[src/rtl/sap_ctrl_pkg.sv]
// Shared definitions for the SAP control path: control-word bit masks, opcodes,
// sequencer states and the two fetch microwords common to every instruction.
package sap_ctrl_pkg;

    localparam logic [15:0] C_HLT = 16'h8000;
    localparam logic [15:0] C_MI  = 16'h4000;
    localparam logic [15:0] C_RI  = 16'h2000;
    localparam logic [15:0] C_RO  = 16'h1000;
    localparam logic [15:0] C_IO  = 16'h0800;
    localparam logic [15:0] C_II  = 16'h0400;
    localparam logic [15:0] C_AI  = 16'h0200;
    localparam logic [15:0] C_AO  = 16'h0100;
    localparam logic [15:0] C_EO  = 16'h0080;
    localparam logic [15:0] C_SU  = 16'h0040;
    localparam logic [15:0] C_BI  = 16'h0020;
    localparam logic [15:0] C_OI  = 16'h0010;
    localparam logic [15:0] C_CE  = 16'h0008;
    localparam logic [15:0] C_CO  = 16'h0004;
    localparam logic [15:0] C_J   = 16'h0002;
    localparam logic [15:0] C_FI  = 16'h0001;

    localparam logic [15:0] FETCH_S0 = C_MI | C_CO;
    localparam logic [15:0] FETCH_S1 = C_RO | C_II | C_CE;

    typedef enum logic [3:0] {
        OP_NOP = 4'h0,
        OP_LDA = 4'h1,
        OP_ADD = 4'h2,
        OP_SUB = 4'h3,
        OP_STA = 4'h4,
        OP_LDI = 4'h5,
        OP_JMP = 4'h6,
        OP_JC  = 4'h7,
        OP_JZ  = 4'h8,
        OP_OUT = 4'hE,
        OP_HLT = 4'hF
    } opcode_e;

    typedef enum logic {
        ST_RUN  = 1'b0,
        ST_HALT = 1'b1
    } state_e;

endpackage

[src/rtl/microcode_rom.sv]
// Combinational microcode table: (opcode, step, flags) -> (microword, last step).
// Unlisted opcodes and out-of-range upper opcode bits decode as NOP.
module microcode_rom
    import sap_ctrl_pkg::*;
#(
    parameter int STEP_W   = 3,
    parameter int OPCODE_W = 4
) (
    input  logic [OPCODE_W-1:0] i_opcode,
    input  logic [STEP_W-1:0]   i_step,
    input  logic                i_carry,
    input  logic                i_zero,
    output logic [15:0]         o_word,
    output logic                o_last
);

    logic [3:0] w_op;

    if (OPCODE_W > 4) begin : g_wide_op
        assign w_op = (|i_opcode[OPCODE_W-1:4]) ? OP_NOP : i_opcode[3:0];
    end else begin : g_narrow_op
        assign w_op = 4'(i_opcode);
    end

    logic w_s2;
    logic w_s3;

    assign w_s2 = (i_step == STEP_W'(2));
    assign w_s3 = (i_step == STEP_W'(3));

    always_comb begin
        // NOTE: every output gets a default first so no path can infer a latch.
        o_word = '0;
        o_last = 1'b0;
        if (i_step == '0) begin
            o_word = FETCH_S0;
        end else if (i_step == STEP_W'(1)) begin
            o_word = FETCH_S1;
        end else begin
            case (w_op)
                OP_LDA: begin
                    o_word = w_s2 ? (C_IO | C_MI) : (C_RO | C_AI);
                    o_last = !w_s2;
                end
                OP_ADD, OP_SUB: begin
                    if (w_s2) begin
                        o_word = C_IO | C_MI;
                    end else if (w_s3) begin
                        o_word = C_RO | C_BI;
                    end else begin
                        o_word = C_EO | C_AI | C_FI | ((w_op == OP_SUB) ? C_SU : 16'h0000);
                        o_last = 1'b1;
                    end
                end
                OP_STA: begin
                    o_word = w_s2 ? (C_IO | C_MI) : (C_AO | C_RI);
                    o_last = !w_s2;
                end
                OP_LDI: begin
                    o_word = C_IO | C_AI;
                    o_last = 1'b1;
                end
                OP_JMP: begin
                    o_word = C_IO | C_J;
                    o_last = 1'b1;
                end
                OP_JC: begin
                    o_word = i_carry ? (C_IO | C_J) : 16'h0000;
                    o_last = 1'b1;
                end
                OP_JZ: begin
                    o_word = i_zero ? (C_IO | C_J) : 16'h0000;
                    o_last = 1'b1;
                end
                OP_OUT: begin
                    o_word = C_AO | C_OI;
                    o_last = 1'b1;
                end
                OP_HLT: begin
                    o_word = C_HLT;
                    o_last = 1'b1;
                end
                default: begin
                    o_last = 1'b1;
                end
            endcase
        end
    end

endmodule

[src/rtl/microcode_sequencer.sv]
// Step counter + registered control word with RUN/sticky-HALT states.
// Optional instruction counter enabled by MICROCODE_INSTR_COUNT_EN.
module microcode_sequencer
    import sap_ctrl_pkg::*;
#(
    parameter  int STEPS    = 5,
    parameter  int OPCODE_W = 4,
    parameter  int CTRL_W   = 16,
    localparam int STEP_W   = $clog2(STEPS)
) (
    input  logic                clk,
    input  logic                rst,
    input  logic [OPCODE_W-1:0] instruction,
    input  logic                carry_flag,
    input  logic                zero_flag,
    output logic [CTRL_W-1:0]   ctrl_data,
    output logic [STEP_W-1:0]   step,
    output logic                halted
`ifdef MICROCODE_INSTR_COUNT_EN
    ,
    output logic [31:0]         instr_count
`endif
);

    state_e            r_state;
    logic [STEP_W-1:0] r_step;
    logic [CTRL_W-1:0] r_ctrl;

    state_e            w_state_nxt;
    logic [STEP_W-1:0] w_step_nxt;
    logic [CTRL_W-1:0] w_ctrl_nxt;
    logic [15:0]       w_word;
    logic              w_rom_last;
    logic              w_last;

    microcode_rom #(
        .STEP_W   (STEP_W),
        .OPCODE_W (OPCODE_W)
    ) u_rom (
        .i_opcode (instruction),
        .i_step   (r_step),
        .i_carry  (carry_flag),
        .i_zero   (zero_flag),
        .o_word   (w_word),
        .o_last   (w_rom_last)
    );

    // The final step slot always ends the instruction, truncating long sequences.
    assign w_last = w_rom_last || (r_step == STEP_W'(STEPS - 1));

    always_comb begin
        w_state_nxt = r_state;
        w_step_nxt  = r_step;
        w_ctrl_nxt  = r_ctrl;
        case (r_state)
            ST_RUN: begin
                w_ctrl_nxt = CTRL_W'(w_word);
                w_step_nxt = w_last ? '0 : r_step + STEP_W'(1);
                if ((w_word & C_HLT) != 16'h0000) begin
                    w_state_nxt = ST_HALT;
                end
            end
            default: begin
            end
        endcase
    end

    always_ff @(posedge clk or posedge rst) begin
        if (rst) begin
            r_state <= ST_RUN;
            r_step  <= '0;
            r_ctrl  <= '0;
        end else begin
            // NOTE: state registers use non-blocking assignments so all flops update together.
            r_state <= w_state_nxt;
            r_step  <= w_step_nxt;
            r_ctrl  <= w_ctrl_nxt;
        end
    end

    assign ctrl_data = r_ctrl;
    assign step      = r_step;
    assign halted    = (r_state == ST_HALT);

`ifdef MICROCODE_INSTR_COUNT_EN
    logic [31:0] r_instr_count;

    always_ff @(posedge clk or posedge rst) begin
        if (rst) begin
            r_instr_count <= '0;
        end else if (r_state == ST_RUN && r_step == '0) begin
            r_instr_count <= r_instr_count + 32'd1;
        end
    end

    assign instr_count = r_instr_count;
`endif

endmodule

[config.mk]
export PLATFORM = asap7
export DESIGN_NAME = microcode_sequencer
export DESIGN_NICKNAME = d
export VERILOG_FILES = /design/src/rtl/sap_ctrl_pkg.sv /design/src/rtl/microcode_rom.sv /design/src/rtl/microcode_sequencer.sv
export SDC_FILE = /design/constraint.sdc
export NUM_CORES = 1
export LEC_CHECK = 0
export BUFFER_PORTS_ARGS = -buffer_cell BUFx2_ASAP7_75t_R
export CELL_PAD_IN_SITES_DETAIL_PLACEMENT = 0
export CELL_PAD_IN_SITES_GLOBAL_PLACEMENT = 2
export CORE_MARGIN = 1.5
export CORE_UTILIZATION = 34
export CORNER = WC
export DETAILED_ROUTE_END_ITERATION = 10
export GPL_ROUTABILITY_DRIVEN = 0
export PLACE_DENSITY = 0.91
export SLEW_MARGIN = 20
export SYNTH_ARGS = -nofsm -noshare
export SYNTH_HDL_FRONTEND = slang
export SYNTH_SLANG_ARGS = --single-unit
[constraint.sdc]
# times in ps, capacitances in fF
create_clock -name clk -period 510 [get_ports clk]
set_clock_uncertainty 20 [all_clocks]
set_input_delay 25.5 -clock clk [delete_from_list [all_inputs] [get_ports clk]]
set_output_delay 25.5 -clock clk [all_outputs]
set_load 1 [all_outputs]
[asap7_excerpts/config.mk]
# From asap7/config.mk (excerpt)
# A value set with ?= is a default, which the design's own settings replace.
export DONT_USE_CELLS          = *x1p*_ASAP7* *xp*_ASAP7*
export DONT_USE_CELLS          += SDF* ICG*
export PLACE_DENSITY ?= 0.60
export MIN_ROUTING_LAYER       ?= M2
export MIN_CLK_ROUTING_LAYER   ?= M4
export MAX_ROUTING_LAYER       ?= M7
[asap7_excerpts/tech.lef]
# From asap7/lef/asap7_tech_1x_201209.lef (excerpt)
LAYER M1
  TYPE ROUTING ;
  DIRECTION VERTICAL ;
  PITCH 0.036 ;
  WIDTH 0.018 ;
END M1
LAYER M2
  TYPE ROUTING ;
  DIRECTION HORIZONTAL ;
  WIDTH 0.018 ;
  PITCH 0.045 0.036 ;
END M2
LAYER M3
  TYPE ROUTING ;
  DIRECTION VERTICAL ;
  PITCH 0.036 ;
  WIDTH 0.018 ;
END M3
LAYER M4
  TYPE ROUTING ;
  DIRECTION HORIZONTAL ;
  PITCH 0.048 ;
  WIDTH 0.024 ;
END M4
LAYER M5
  TYPE ROUTING ;
  DIRECTION VERTICAL ;
  PITCH 0.048 ;
  WIDTH 0.024 ;
END M5
LAYER M6
  TYPE ROUTING ;
  DIRECTION HORIZONTAL ;
  PITCH 0.064 ;
  WIDTH 0.032 ;
END M6
LAYER M7
  TYPE ROUTING ;
  DIRECTION VERTICAL ;
  PITCH 0.064 ;
  WIDTH 0.032 ;
  TYPE ROUTING ;
  DIRECTION VERTICAL ;
END M7
# From asap7/lef/asap7sc7p5t_28_R_1x_220121a.lef (excerpt)
SITE asap7sc7p5t
  CLASS CORE ;
  SIZE 0.054 BY 0.270 ;
END asap7sc7p5t
[asap7_excerpts/setRC.tcl]
# From asap7/setRC.tcl (excerpt)
# Resistance in kohm and capacitance in fF, per um of wire. Final timing uses extracted values instead.
set_layer_rc -layer M2 -resistance 4.62311E-02 -capacitance 1.84542E-01
set_layer_rc -layer M3 -resistance 3.63251E-02 -capacitance 1.53955E-01
set_layer_rc -layer M4 -resistance 2.03083E-02 -capacitance 1.89434E-01
set_layer_rc -layer M5 -resistance 1.93005E-02 -capacitance 1.71593E-01
set_layer_rc -layer M6 -resistance 1.18619E-02 -capacitance 1.76146E-01
set_layer_rc -layer M7 -resistance 1.25311E-02 -capacitance 1.47030E-01
set_wire_rc -signal -resistance 3.23151E-02 -capacitance 1.73323E-01
set_wire_rc -clock -resistance 5.13971E-02 -capacitance 1.44549E-01
[asap7_excerpts/cells.lib]
/* An excerpt, not the whole library; the values are those that the flow read. Cells: for some kinds
   of gate, the type with the most total area after synthesis of run 1. It also covers part of the
   worst setup path after layout of run 1. Delay tables are given for some arcs of that path. The
   other tables are samples, cut to their first index points. All files have the units and
   conditions of the first. Other cells, attributes and tables are omitted. */
/* asap7/lib/NLDM/asap7sc7p5t_AO_RVT_SS_nldm_211120.lib.gz */
library (asap7sc7p5t_AO_RVT_SS_nldm_211120) {
  delay_model : table_lookup;
  capacitive_load_unit (1,ff);
  leakage_power_unit : "1pW";
  time_unit : "1ps";
  voltage_unit : "1V";
  nom_temperature : 100;
  nom_voltage : 0.63;
  operating_conditions (PVT_0P63V_100C) {
    process : 1;
    temperature : 100;
    voltage : 0.63;
  }
  cell (AO21x1_ASAP7_75t_R) {
    area : 0.08748;
    leakage_power () {
      value : 1595.57;
    }
    pin (Y) {
      direction : output;
      function : "(A1 * A2) + (B)";
    }
    pin (A1) {
      direction : input;
      capacitance : 0.514506;
    }
    pin (A2) {
      direction : input;
      capacitance : 0.528252;
    }
    pin (B) {
      direction : input;
      capacitance : 0.529141;
    }
  }
}
/* asap7/lib/NLDM/asap7sc7p5t_INVBUF_RVT_SS_nldm_220122.lib.gz */
library (asap7sc7p5t_INVBUF_RVT_SS_nldm_211120) {
  lu_table_template (delay_template_7x7_x1) {
    variable_1 : input_net_transition;
    variable_2 : total_output_net_capacitance;
  }
  cell (BUFx2_ASAP7_75t_R) {
    area : 0.0729;
    pin (Y) {
      direction : output;
      function : "A";
      timing () {
        related_pin : "A";
        timing_sense : positive_unate;
        timing_type : combinational;
        cell_rise (delay_template_7x7_x1) {
          index_1 ("5, 10, 20, 40, 80, 160, 320");
          index_2 ("1.44, 2.88, 5.76, 11.52, 23.04, 46.08, 92.16");
          values ( \
            "24.4071, 29.7048, 39.3654, 58.0474, 95.0163, 168.819, 316.285", \
            "26.3042, 31.6256, 41.1868, 59.9505, 96.839, 170.67, 318.201", \
            "29.897, 35.1704, 44.8399, 63.53, 100.531, 174.337, 321.807", \
            "36.702, 41.9959, 51.6744, 70.2806, 107.291, 181.112, 328.579", \
            "46.8935, 52.3365, 62.1418, 80.8792, 117.768, 191.583, 339.081", \
            "60.9308, 66.7068, 76.5867, 95.437, 132.318, 205.994, 353.48", \
            "79.8397, 86.3696, 96.8407, 115.442, 152.355, 226.391, 373.977" \
          );
        }
      }
    }
    pin (A) {
      direction : input;
      capacitance : 0.5065;
    }
  }
  cell (BUFx6f_ASAP7_75t_R) {
    area : 0.1458;
    leakage_power () {
      value : 5657.71;
    }
    pin (Y) {
      direction : output;
      function : "A";
    }
    pin (A) {
      direction : input;
      capacitance : 1.11924;
    }
  }
  cell (INVx1_ASAP7_75t_R) {
    area : 0.04374;
    leakage_power () {
      value : 707.158;
    }
    pin (Y) {
      direction : output;
      function : "!A";
      timing () {
        related_pin : "A";
        timing_sense : negative_unate;
        timing_type : combinational;
        cell_rise (delay_template_7x7_x1) {
          index_1 ("5, 10, 20, 40, 80, 160, 320");
          index_2 ("0.72, 1.44, 2.88, 5.76, 11.52, 23.04, 46.08");
          values ( \
            "9.93603, 14.6233, 23.8787, 42.3144, 79.1168, 152.711, 299.817", \
            "11.7055, 16.4251, 25.6911, 44.1006, 80.8881, 154.471, 301.598", \
            "15.21, 20.0288, 29.3156, 47.7034, 84.4857, 158.116, 305.027", \
            "20.1677, 26.8262, 36.9058, 55.3468, 92.0173, 165.379, 312.396", \
            "26.7299, 36.0015, 49.924, 70.5385, 107.323, 180.453, 327.172", \
            "35.0102, 47.861, 67.3146, 96.2208, 137.845, 211.234, 357.597", \
            "45.5214, 63.2034, 89.6068, 130.32, 188.379, 272.288, 419.513" \
          );
        }
      }
    }
    pin (A) {
      direction : input;
      capacitance : 0.578766;
    }
  }
}
/* asap7/lib/NLDM/asap7sc7p5t_OA_RVT_SS_nldm_211120.lib.gz */
library (asap7sc7p5t_OA_RVT_SS_nldm_211120) {
  cell (OA21x2_ASAP7_75t_R) {
    area : 0.10206;
    leakage_power () {
      value : 2495.68;
    }
    pin (Y) {
      direction : output;
      function : "(A1 * B) + (A2 * B)";
    }
    pin (A1) {
      direction : input;
      capacitance : 0.513005;
    }
    pin (A2) {
      direction : input;
      capacitance : 0.542924;
    }
    pin (B) {
      direction : input;
      capacitance : 0.531608;
    }
  }
}
/* asap7/lib/NLDM/asap7sc7p5t_SEQ_RVT_SS_nldm_220123.lib */
library (asap7sc7p5t_SEQ_RVT_SS_nldm_220123) {
  lu_table_template (delay_template_7x7) {
    variable_1 : input_net_transition;
    variable_2 : total_output_net_capacitance;
  }
  power_lut_template (passive_power_template_7x1) {
    variable_1 : input_transition_time;
  }
  cell (DFFASRHQNx1_ASAP7_75t_R) {
    area : 0.37908;
    leakage_power () {
      value : 4004.39;
    }
    pin (QN) {
      direction : output;
      function : "IQN";
      timing () {
        related_pin : "CLK";
        timing_sense : non_unate;
        timing_type : rising_edge;
        cell_fall (delay_template_7x7) {
          index_1 ("5, 10, 20, 40, 80, 160, 320");
          index_2 ("0.72, 1.44, 2.88, 5.76, 11.52, 23.04, 46.08");
          values ( \
            "80.3453, 89.6984, 103.894, 124.444, 157.11, 215.258, 327.35", \
            "82.1774, 91.5516, 105.75, 126.286, 158.988, 217.08, 329.112", \
            "85.879, 95.2297, 109.433, 129.978, 162.66, 220.817, 332.963", \
            "92.7843, 102.134, 116.347, 136.878, 169.595, 227.733, 339.94", \
            "103.8, 113.186, 127.4, 147.952, 180.674, 238.76, 350.848", \
            "119.48, 128.851, 143.06, 163.615, 196.357, 254.443, 366.515", \
            "141.763, 151.05, 165.217, 185.76, 218.484, 276.574, 388.898" \
          );
        }
      }
    }
    pin (CLK) {
      direction : input;
      capacitance : 0.433982;
      internal_power () {
        when : "(!D * !RESETN * !SETN * !QN)";
        rise_power (passive_power_template_7x1) {
          index_1 ("5, 10, 20");
          values ( \
            "0.212268, 0.210696, 0.208206" \
          );
        }
      }
    }
    pin (D) {
      direction : input;
      capacitance : 0.527811;
    }
    pin (RESETN) {
      direction : input;
      capacitance : 0.704025;
    }
    pin (SETN) {
      direction : input;
      capacitance : 1.02641;
    }
    ff (IQN,IQNN) {
      clear : "!SETN";
      clocked_on : "CLK";
      next_state : "!D";
      preset : "!RESETN";
    }
  }
}
* Word-level counts from Yosys, hierarchy flattened
Index checks and enable logic that the tools add are counted.
** Word-level totals
- Input bits :: 8
- Register bits after elaboration :: 20
- Output and inout bits :: 20
** Operators by class
- Eq/ne operators :: 14
- Mux-type cells :: 18
- Add/sub/neg operators :: 1
- Reductions and logical operators :: 5
** Operator list (number)
- 16-bit one-hot mux with 9 select lines :: 1
- 16-bit two-way mux :: 4
- 15-bit two-way mux :: 2
- 12-bit two-way mux :: 2
- 4-bit by 3-bit equality test with 1-bit output (second input constant) :: 4
- 4-bit equality test (second input constant) :: 3
- 4-bit by 2-bit equality test with 1-bit output (second input constant) :: 2
- 7-bit two-way mux :: 1
- 3-bit by 2-bit equality test with 1-bit output (second input constant) :: 2
- 1-bit two-way mux :: 6
- 4-bit by 1-bit equality test with 1-bit output (second input constant) :: 1
- 2-bit OR reduction :: 2
- 3-bit by 1-bit adder with 3-bit output (second input constant) :: 1
- 3-bit by 1-bit equality test with 1-bit output (second input constant) :: 1
- 3-bit equality test (second input constant) :: 1
- 3-bit zero test :: 1
- 3-bit two-way mux :: 1
- 1-bit one-hot mux with 2 select lines :: 1
- 1-bit zero test :: 1
- 1-bit logical OR :: 1

* Longest topological paths before layout
Gate-level depths: netlist of run 1.
- Depth in word-level cells :: 9
- Gate-level depth with buffers :: 6
- Depth with buffers taken out :: 4

* By module
Synthesis of run 1 repeated with hierarchy kept, for this count alone.
** Unflattened totals
- Cell total of the unflattened synthesis :: 141
- Area, all modules :: 18.065 µm²
** By module, submodules not included
- microcode_sequencer :: area each 13.253 µm², cells an instance 89, sequential area each 7.582 µm², times used 1
- microcode_rom :: area each 4.811 µm², cells an instance 52, sequential area each 0.000 µm², times used 1

* Worst setup path before layout of run 1
OpenSTA, ideal clock, no wires.
- Path kind :: reg2reg
- Start point :: register, netlist name ctrl_data[5]
- End point :: register r_ctrl[12] (netlist: ctrl_data[12])
- Library setup time :: 35.4 ps
- Required time :: 454.6 ps
- Setup slack :: 139.2 ps
- Arrival :: 315.4 ps
- Stages on the path, launching flop included :: 5
- Cell sequence :: DFFASRHQNx1 NAND2x2 OA21x2 AND5x1 AO221x2
** RTL lines
- end signal, assigned :: line microcode_sequencer.sv:77 : r_ctrl <= w_ctrl_nxt;
- end, declared :: line microcode_sequencer.sv:27 : logic [CTRL_W-1:0] r_ctrl;

* Worst setup path after layout of run 1
- Start point :: register r_state (netlist: halted)
- End point :: output halted
** RTL lines
- start, declared :: line microcode_sequencer.sv:25 : state_e r_state;
- start signal, assigned :: line microcode_sequencer.sv:75 : r_state <= w_state_nxt;
- end, declared :: line microcode_sequencer.sv:18 : output logic halted
No word-level cell between the ends.

* The excerpt's cells in the synthesized netlist of run 1
** Instances and area
- DFFASRHQNx1 :: number 16, total area 6.065 µm²
- INVx1 :: number 18, total area 0.787 µm²
- OA21x2 :: number 6, total area 0.612 µm²
- BUFx6f :: number 4, total area 0.583 µm²
- AO21x1 :: number 6, total area 0.525 µm²
- BUFx2 :: number 5, total area 0.364 µm²
- types not in the excerpt (27) :: number 48, total area 5.351 µm²
- all cells :: number 103, total area 14.288 µm²

* Worst setup path after layout of run 1, arc by arc
Extracted parasitics: loads include the wires, and delays are computed at the effective capacitance, not at the whole load.
** Launch
- Path kind :: reg2out
- Launch clock arrival :: 63.6 ps
** Arcs
- DFFASRHQNx1 :: timing arc CLK->QN, transitions rise->fall, input wire delay 0.0 ps, input slew 43.5 ps, load 6.43 fF, cell delay 141.2 ps
- INVx1 :: timing arc A->Y, transitions fall->rise, input wire delay 0.4 ps, input slew 95.8 ps, load 7.61 fF, cell delay 87.3 ps
- BUFx2 :: timing arc A->Y, transitions rise->rise, input wire delay 0.9 ps, input slew 127.8 ps, load 1.23 fF, cell delay 54.4 ps
** End of the path
- Arrival :: 348.0 ps
- Required time :: 464.5 ps
- Setup slack :: 116.5 ps

==> metrics.txt, run 1 <==
clk sinks=16; total number of vias=1,002; number of diodes=0; logic gate share of total power=about 48%; synth top area cells=DFFASRHQNx1, INVx1, OA21x2, BUFx6f, OAI21x1; Pre-antenna DRT Iters=2; Post-Syn Area=about 14 um^2; Slew HR=between 30% and 40%; WP data required=465 ps; setup violators final=0; Hold Vio Cnt, Final=0; Reg clk slew, reported paths=roughly 45 ps; area grow syn2layout=24.5%; CTS Buf Count=3; post-route cell area=approximately 18 um^2; vias in the first global route=roughly 930; # rows=23; Flop pwr share=a little under two fifths; all-layer global routing usage=roughly 3.9%; leading area contributor after synthesis=DFFASRHQNx1; crit start category=flip-flop; Yosys warning count=1; RSZ-0062 raised after global routing=false; drt drc=0; M4 wire length=around 21 um; clock share of power=15.5%; max cap viols=0; wire length per cell=about 1.5 um; total wire length=around 280 um; Worst Hold Class=in2async; sw frac=39.2%; fin crit period=393 ps; Setup CP Type=reg2out; most common cell after layout, fill and taps aside=BUFx2; PwrDens=6890 nW/um^2; I/O pin total=28; internal power=approximately 0.000074 W; DRT antenna net count=0; CTS Buffer Depth=2; sequential share of the synthesized area=a little over two fifths; Final Non-Filler Cells=188; top-area cell type share of the netlist area=between 40% and 50%; Die Wd=roughly 9.5 um; worst-path cell chain=INVx1 > BUFx2; Fmax=2.54 GHz; Arr. time, crit path=between 300 and 400 ps; flops & latches, synth=16; Initial Utilization=approximately 36%; unique cell type count in the Yosys netlist=33; die area=roughly 90 um^2; overflow left after global routing=0; maximum VDD drop=around 1.8 mV; clock root buffer=BUFx2; first-pass GRT wire length=449 um; syn avg cell area=0.139 um^2; Post-Syn Instances=~100; vias per cell=roughly 5.3; final slew viol count=0; CTS tree=done; Final #Nets=151; setup bufs post-CTS=0; outcome=completed; Crit Path Max Fanout=11; dpl cell area=17.2 um^2; Chip Height=between 9 and 10 um; worst hold margin=around 14 ps; CP max-delay cell=DFFASRHQNx1; Core ar.=~40 um^2; placed instance count=181; P_sw=0.0000481 W; Lkg Pwr=approximately 180 nW; # fillers=~220; M2 wire length=115 um; period utilization=77.2%; IO Port Bufs=27; H-tree level count=1; WL M3=about 130 um; share of post-route cells with drive strength above 1=approximately two fifths; largest net degree at the start of global routing=17; slew at the pin closest to its max-slew limit=roughly 210 ps; worst skew pair latency=~64 ps; fin util=between 40 and 50%; Max stage delay on crit path=about 140 ps; most frequent cells in the layout=BUFx2, INVx1, DFFASRHQNx1, TIEHIx1; DPL Wire Length=between 200 and 250 um; DRT iter0 DRCs=28; Critical Path End Type=output pin; Fin Setup TNS=0 ps
[what timing repair did]
item / 4_1_cts / 5_1_grt
resized for setup: 0 / 0
hold endpoints to repair: 18 / 0
hold buffers: 3 / 0
[kinds of logic (layout without fill, tap and decap cells)]
group | after synthesis | after routing | synth area share, %
and+or+nand+nor | 28 | 28 | 21.6
DFF | 16 | 16 | 42.4
AOI/OAI and AO/OA | 25 | 25 | 19.9
buffers and inverters | 33 | 57 | 15.7
other | 1 | 16 | 0.306
[flip-flops by register name, summed over array words and instances, names as in the netlist]
name / flops
ctrl_data: 13
step: 2
halted: 1
[synth_stat cells]
| cell type | instances |
|---|---|
| OA211x2 | 1 |
| OR2x2 | 2 |
| NOR3x1 | 2 |
| INVx1 | 18 |
| AND2x2 | 2 |
| AND3x1 | 2 |
| OR3x1 | 4 |
| AO21x2 | 1 |
| INVx5 | 1 |
| OAI21x1 | 5 |
| AND4x2 | 1 |
| BUFx6f | 4 |
| INVx3 | 2 |
| NAND3x1 | 2 |
| OR5x1 | 1 |
| AO21x1 | 6 |
| AOI21x1 | 2 |
| BUFx3 | 1 |
| AO221x2 | 2 |
| AND5x1 | 2 |
| AO211x2 | 1 |
| INVx2 | 1 |
| NOR2x1 | 2 |
| OR4x1 | 3 |
| AO32x1 | 1 |
| DFFASRHQNx1 | 16 |
| OA21x2 | 6 |
| NAND2x2 | 3 |
| BUFx4f | 1 |
| BUFx2 | 5 |
| NAND2x1 | 1 |
| TIEHIx1 | 1 |
| AND4x1 | 1 |
[area by class of cell]
cell class | count | area [um^2] | share of cell area (%)
inverter | 22 | 1.09 | 6.15
tie | 16 | 0.700 | 3.93
multi-input combinational | 53 | 5.93 | 33.4
clock buffer | 4 | 0.394 | 2.21
sequential | 16 | 6.07 | 34.1
tap | 46 | 1.34 | 7.54
timing repair buffer | 31 | 2.26 | 12.7
[worst max-delay path: cells and delay by family, from the launching register on]
| kind | cells | cell delay [ps] |
|---|---|---|
| DFF | 1 | 141 |
| buffers and inverters | 2 | 142 |
[worst paths after layout]
check                               start      endpoint  slack (ps)  depth (start not counted)
hold / removal                        rst  ctrl_data[5]          14                          3
max in group asynchronous             rst  ctrl_data[6]         409                          3
hold reg to reg              ctrl_data[2]  ctrl_data[2]          63                          1
setup reg to reg             ctrl_data[5]  ctrl_data[8]         124                          4
setup / recovery                   halted        halted         117                          2
min in group clk           instruction[2]        halted          16                          3
[power by group through the flow]
stage	clock network, W	registers, W	logic, W
floorplan	0	0.0000422	0.0000521
global placement	0	0.0000457	0.0000588
detailed placement	0	0.0000459	0.0000593
CTS	0.0000194	0.0000450	0.0000598
global route	0.0000204	0.0000457	0.0000626
finish	0.0000190	0.0000451	0.0000585
[stage by stage]
stage	worst slack, ps	total power, W
detailed placement	125	0.000105
global route	96.7	0.000129
global placement	131	0.000105
finish	117	0.000123
CTS	112	0.000124
floorplan	139	0.0000943
[metal layers]
metal,GRT usage (%),part of all wire [%]
M2,8.69,41
M3,7.20,46
M4,1.32,7.5
M5,2.17,5.0
M6,0,0
M7,0,0
No activity file was read; power rests on OpenSTA's default activity.
==> run 2: changes to the inputs <==
- ABC_AREA: unset -> 1
- clock period: 510 -> 370 ps (I/O delays scaled with it)
==> metrics.txt, run 2 <==
asr flop ratio synth=100%; Post-Syn Area=15.0 um^2; setup violators final=0; most common cell after layout, fill and taps aside=BUFx2; RSZ-0062 raised after global routing=false; CTS tree=done; Reg clk slew, reported paths=roughly 47 ps; Critical Path End Type=flip-flop; PwrDens=9650 nW/um^2; vias per cell=~5.1; total power=0.000182 W; max reg flops=13; DRT iter0 DRCs=39; all-layer global routing usage=around 4.0%; crit start category=flip-flop; Yosys warning count=1; DPL Wire Length=between 200 and 250 um; CTS resizes=0; clock root buffer=BUFx2; final slew viol count=0; syn avg cell area=0.133 um^2; most frequent cells in the layout=BUFx2, INVx1, DFFASRHQNx1, TIEHIx1, OAI21x1; setup bufs post-CTS=0; Die Wd=between 9 and 10 um; die area=~93 um^2; area grow syn2layout=25.5%; unique cell type count in the Yosys netlist=28; CTS Buf Count=3; setup slack, reg-to-reg=roughly 13 ps; slew at the pin closest to its max-slew limit=approximately 210 ps; H-tree level count=1; most common cell in the synthesized netlist=INVx1; CTS Hold Buffers Added=3; WP data required=~390 ps; clk sinks=16; Arr. time, crit path=373 ps; Fmax=around 2.8 GHz; Primary FF master, synth=DFFASRHQNx1; largest net degree at the start of global routing=17; Worst Hold Class=in2async; vias in the first global route=980; RR Endpoint=ctrl_data[15]; Hold Vio Cnt, Final=0; first-pass GRT wire length=469 um; sequential share of the synthesized area=around 40%; Initial Utilization=approximately a third; drt drc=0; maximum VDD drop=approximately 1.6 mV; worst r2r path cells=4; number of diodes=0; worst skew pair latency=66 ps; Chip Height=9.65 um; share of post-route cells with drive strength above 1=between 30% and 40%; outcome=completed; fin crit period=between 300 and 400 ps; max cap viols=0; Slew HR=around a third; I/O pin total=28; wire length per cell=around 1.4 um; total number of vias=1,038; Setup CP Type=reg2reg; IO Port Bufs=27; overflow left after global routing=0; Final #Nets=163; top-area cell type share of the netlist area=about two fifths; total wire length=between 200 and 300 um; Post-Syn Instances=113; Lkg Pwr=192 nW; RR Startpoint=step[1]; leading area contributor after synthesis=DFFASRHQNx1; Pre-antenna DRT Iters=2; CTS Buffer Depth=2; DRT antenna net count=0; Commonest cells post-synth=INVx1, DFFASRHQNx1, OAI21x1; Fin Setup TNS=0 ps; Crit Path Max Fanout=4; Core ar.=between 40 and 50 um^2; synth top area cells=DFFASRHQNx1, OAI21x1, INVx1, NAND2x1, NOR2x1; period utilization=a little over nine tenths; flops & latches, synth=16; # rows=24
==> run 2: routing by layer <==
| layer | vias up | track usage [%] | routed length (um) |
|---|---|---|---|
| M7 | - | 0 | 0 |
| M6 | 0 | 0 | 0 |
| M5 | 0 | 1.54 | 13 |
| M4 | 18 | 1.04 | 16 |
| M3 | 46 | 7.93 | 139 |
| M2 | 570 | 8.85 | 115 |
| M1 | 404 | - | - |
==> run 2: area by class of cell <==
cell class              count  area, um^2
multi-input cells          60        6.71
flip-flops and latches     16        6.07
fillers                   226        23.8
repair buffers             34        2.48
clock buffers               4       0.394
well taps                  48        1.40
inverters                  24        1.14
tie cells                  16       0.700
==> run 2: how the worst max path moves through the flow <==
| stage | startpoint | to | depth (start not counted) |
|---|---|---|---|
| after floorplan | step[1] | ctrl_data[8] | 5 |
| after global placement | ctrl_data[5] | ctrl_data[8] | 4 |
| after detailed placement | ctrl_data[5] | ctrl_data[8] | 4 |
| after CTS | step[1] | ctrl_data[15] | 4 |
| after global routing | ctrl_data[5] | ctrl_data[8] | 4 |
| final | step[1] | ctrl_data[15] | 4 |
==> run 2: metrics by stage <==
| step | hold WS [ps] | instance area, um^2 | utilization (%) | setup WS, ps | cells |
|---|---|---|---|---|---|
| CTS | 2.93 | 18.9 | 44.2 | 15.3 | 202 |
| global placement | 58.6 | 18.3 | 42.8 | 22.1 | 195 |
| global route | 2.03 | 18.9 | 44.2 | 3.58 | 202 |
| floorplan | 21.2 | 15.7 | - | 28.8 | 128 |
| detailed placement | 59.0 | 18.3 | 42.8 | 19.5 | 195 |
| finish | 4.23 | 18.9 | 44.2 | 13.4 | 202 |
==> run 2: critical path: stages (launching register included) <==
cell         delay, ps
DFFASRHQNx1        138
NAND2x2             50
AND3x2              55
AO21x2              36
AND2x4              28
==> run 2: logic make-up after synthesis <==
logic type                Yosys count  synth area share, %
DFF                                16                 40.3
xor gates and xnor gates            1                 1.07
other                               1                0.291
and+or+nand+nor                    35                 25.7
AOI/OAI and AO/OA                  24                 17.8
buffers and inverters              36                 14.8
==> run 2: report_power, final <==
| part | switching [W] | internal [W] |
|---|---|---|
| Combinational | 0.0000506 | 0.0000449 |
| Clock | 0.0000128 | 0.0000136 |
| Sequential | 0.0000107 | 0.0000495 |
| Total | 0.0000741 | 0.000108 |
==> run 3: changes to the inputs <==
--- a/config.mk
+++ b/config.mk
@@ -7,13 +7,13 @@
 export LEC_CHECK = 0
 export ABC_AREA = 1
-export BUFFER_PORTS_ARGS = -buffer_cell BUFx2_ASAP7_75t_R
 export CELL_PAD_IN_SITES_DETAIL_PLACEMENT = 0
 export CELL_PAD_IN_SITES_GLOBAL_PLACEMENT = 2
 export CORE_MARGIN = 1.5
-export CORE_UTILIZATION = 34
+export CORE_UTILIZATION = 39
 export CORNER = WC
 export DETAILED_ROUTE_END_ITERATION = 10
+export DONT_BUFFER_PORTS = 1
 export GPL_ROUTABILITY_DRIVEN = 0
-export PLACE_DENSITY = 0.91
+export PLACE_DENSITY = 0.9
 export SLEW_MARGIN = 20
 export SYNTH_ARGS = -nofsm -noshare
==> constraint.sdc (replaced) <==
# times in ps, capacitances in fF
create_clock -name clk -period 370 [get_ports clk]
set_clock_uncertainty 20 [all_clocks]
set_input_delay 37 -clock clk [delete_from_list [all_inputs] [get_ports clk]]
set_output_delay 37 -clock clk [all_outputs]
set_load 1 [all_outputs]
==> metrics.txt, run 3 (synthesis gave the netlist of run 2 again) <==
total number of vias=about 940; Initial Utilization=41.1%; area grow syn2layout=16.6%; Levels on crit path=4; overflow left after global routing=0; slew at the pin closest to its max-slew limit=108 ps; RSZ-0062 raised after global routing=false; Slew HR=approximately two thirds; most common cell after layout, fill and taps aside=INVx1; clk sinks=16; drt drc=0; DRT antenna net count=0; Max stage delay on crit path=139 ps; CTS Buffer Depth=2; CTS Buf Count=3; die area=between 80 and 90 um^2; Final #Nets=between 100 and 150; Core ar.=~37 um^2; Reg clk slew, reported paths=45 ps; I/O pin total=28; worst-path cell chain=NAND2x2 > AND3x2 > AO21x2 > AND2x4; max cap viols=0; max reg flops=13; # rows=22; largest net degree at the start of global routing=11; Pre-antenna DRT Iters=2; Die Wd=~9.2 um; DPL Wire Length=220 um; wire length per cell=1.54 um; Crit Path Max Fanout=6; PwrDens=9690 nW/um^2; Worst Hold Class=in2reg; Critical Path End Type=flip-flop; all-layer global routing usage=under 10%; worst setup margin=approximately 19 ps; Setup WS pre-CTS=around 13 ps; setup slack, reg-to-reg=~19 ps; RR Startpoint=ctrl_data[5]; Arr. time, crit path=370 ps; Lkg Pwr=~170 nW; WL M3=approximately 140 um; WP data required=just under 400 ps; Fmax=roughly 2.8 GHz; vias in the first global route=~1,000; first-pass GRT wire length=~460 um; Setup CP Type=reg2reg; worst r2r path cells=4; crit start category=flip-flop; Chip Height=between 9 and 10 um; worst setup path start=ctrl_data[5]; Buffers & Inverters on Critical Path=0; total wire length=roughly 280 um; IO Port Bufs=0; most frequent cells in the layout=INVx1, BUFx2, DFFASRHQNx1, TIEHIx1, OAI21x1; clock root buffer=BUFx2; setup violators final=0; number of diodes=0; Critical Path Sink=ctrl_data[15]; fin crit period=between 300 and 400 ps; worst skew pair latency=around 64 ps; maximum VDD drop=roughly 2.3 mV; outcome=completed; DRT iter0 DRCs=16; hold depth=4; H-tree level count=1; M2 wire length=112 um; CTS tree=done; CP max-delay cell=DFFASRHQNx1; # fillers=between 200 and 250; M4 wire length=approximately 14 um; CP delay by family, top=flip-flops; period utilization=a little over nine tenths; Hold Vio Cnt, Final=0; RR Endpoint=ctrl_data[15]; vias per cell=around 5.2; Fin Setup TNS=0 ps; final slew viol count=0; share of post-route cells with drive strength above 1=about 29%
[run 3: cell types whose count changed in the layout (fill, tap and decap cells not counted)]
cell | previous run | this run
BUFx2 | 37 | 19
BUFx3 | 0 | 1
[run 3: where the power goes]
part           total (W)  switching [W]  internal, W
registers      0.0000599      0.0000104    0.0000495
clock network  0.0000262      0.0000126    0.0000136
logic          0.0000838      0.0000475    0.0000362
[run 3: tightest hold or removal path: stages]
cell and delay [ps]:
NOR2x1 8, NAND2x1 25, OR3x2 36, OAI21x1 12
[run 3: metal layers]
| metal | part of all wire, % | track usage [%] |
|---|---|---|
| M7 | 0 | 0 |
| M6 | 0 | 0 |
| M5 | 4.7 | 2.10 |
| M4 | 5.0 | 1.13 |
| M3 | 49 | 8.51 |
| M2 | 40 | 8.65 |
[run 3: how the worst min path moves through the flow]
stage	startpoint	to	slack, ps
2_1_floorplan	rst	ctrl_data[10]	40
5_1_grt	instruction[0]	ctrl_data[13]	4
4_1_cts	instruction[0]	ctrl_data[13]	3
6_report	instruction[0]	ctrl_data[13]	5
3_3_place_gp	instruction[1]	ctrl_data[7]	32
3_5_place_dp	instruction[1]	ctrl_data[7]	34
[run 3: per-stage QoR]
step           power (W)  instances  hold WS, ps  cell area (um^2)  util, %
2_1_floorplan   0.000137        128         39.7              15.7        -
3_3_place_gp    0.000141        165         32.4              16.3     44.5
3_5_place_dp    0.000141        165         33.7              16.3     44.5
4_1_cts         0.000170        180         2.97              17.5     47.8
5_1_grt         0.000178        181         3.51              17.5     48.0
6_report        0.000170        181         4.62              17.5     48.0
[run 3: layout make-up]
| type | count | area (um^2) | share of cell area (%) |
|---|---|---|---|
| clock buffer | 4 | 0.394 | 2.24 |
| inverter | 24 | 1.14 | 6.48 |
| multi-input combinational | 60 | 6.71 | 38.2 |
| sequential | 16 | 6.07 | 34.6 |
| tap | 44 | 1.28 | 7.32 |
| tie | 16 | 0.700 | 3.99 |
| timing repair buffer | 17 | 1.25 | 7.15 |
[run 3: timing repair]
item	CTS	global route
setup buffers	0	1
resized for setup	0	0
endpoints found under the hold margin	26	0
hold buffers	11	0
endpoints found under the setup margin	0	1
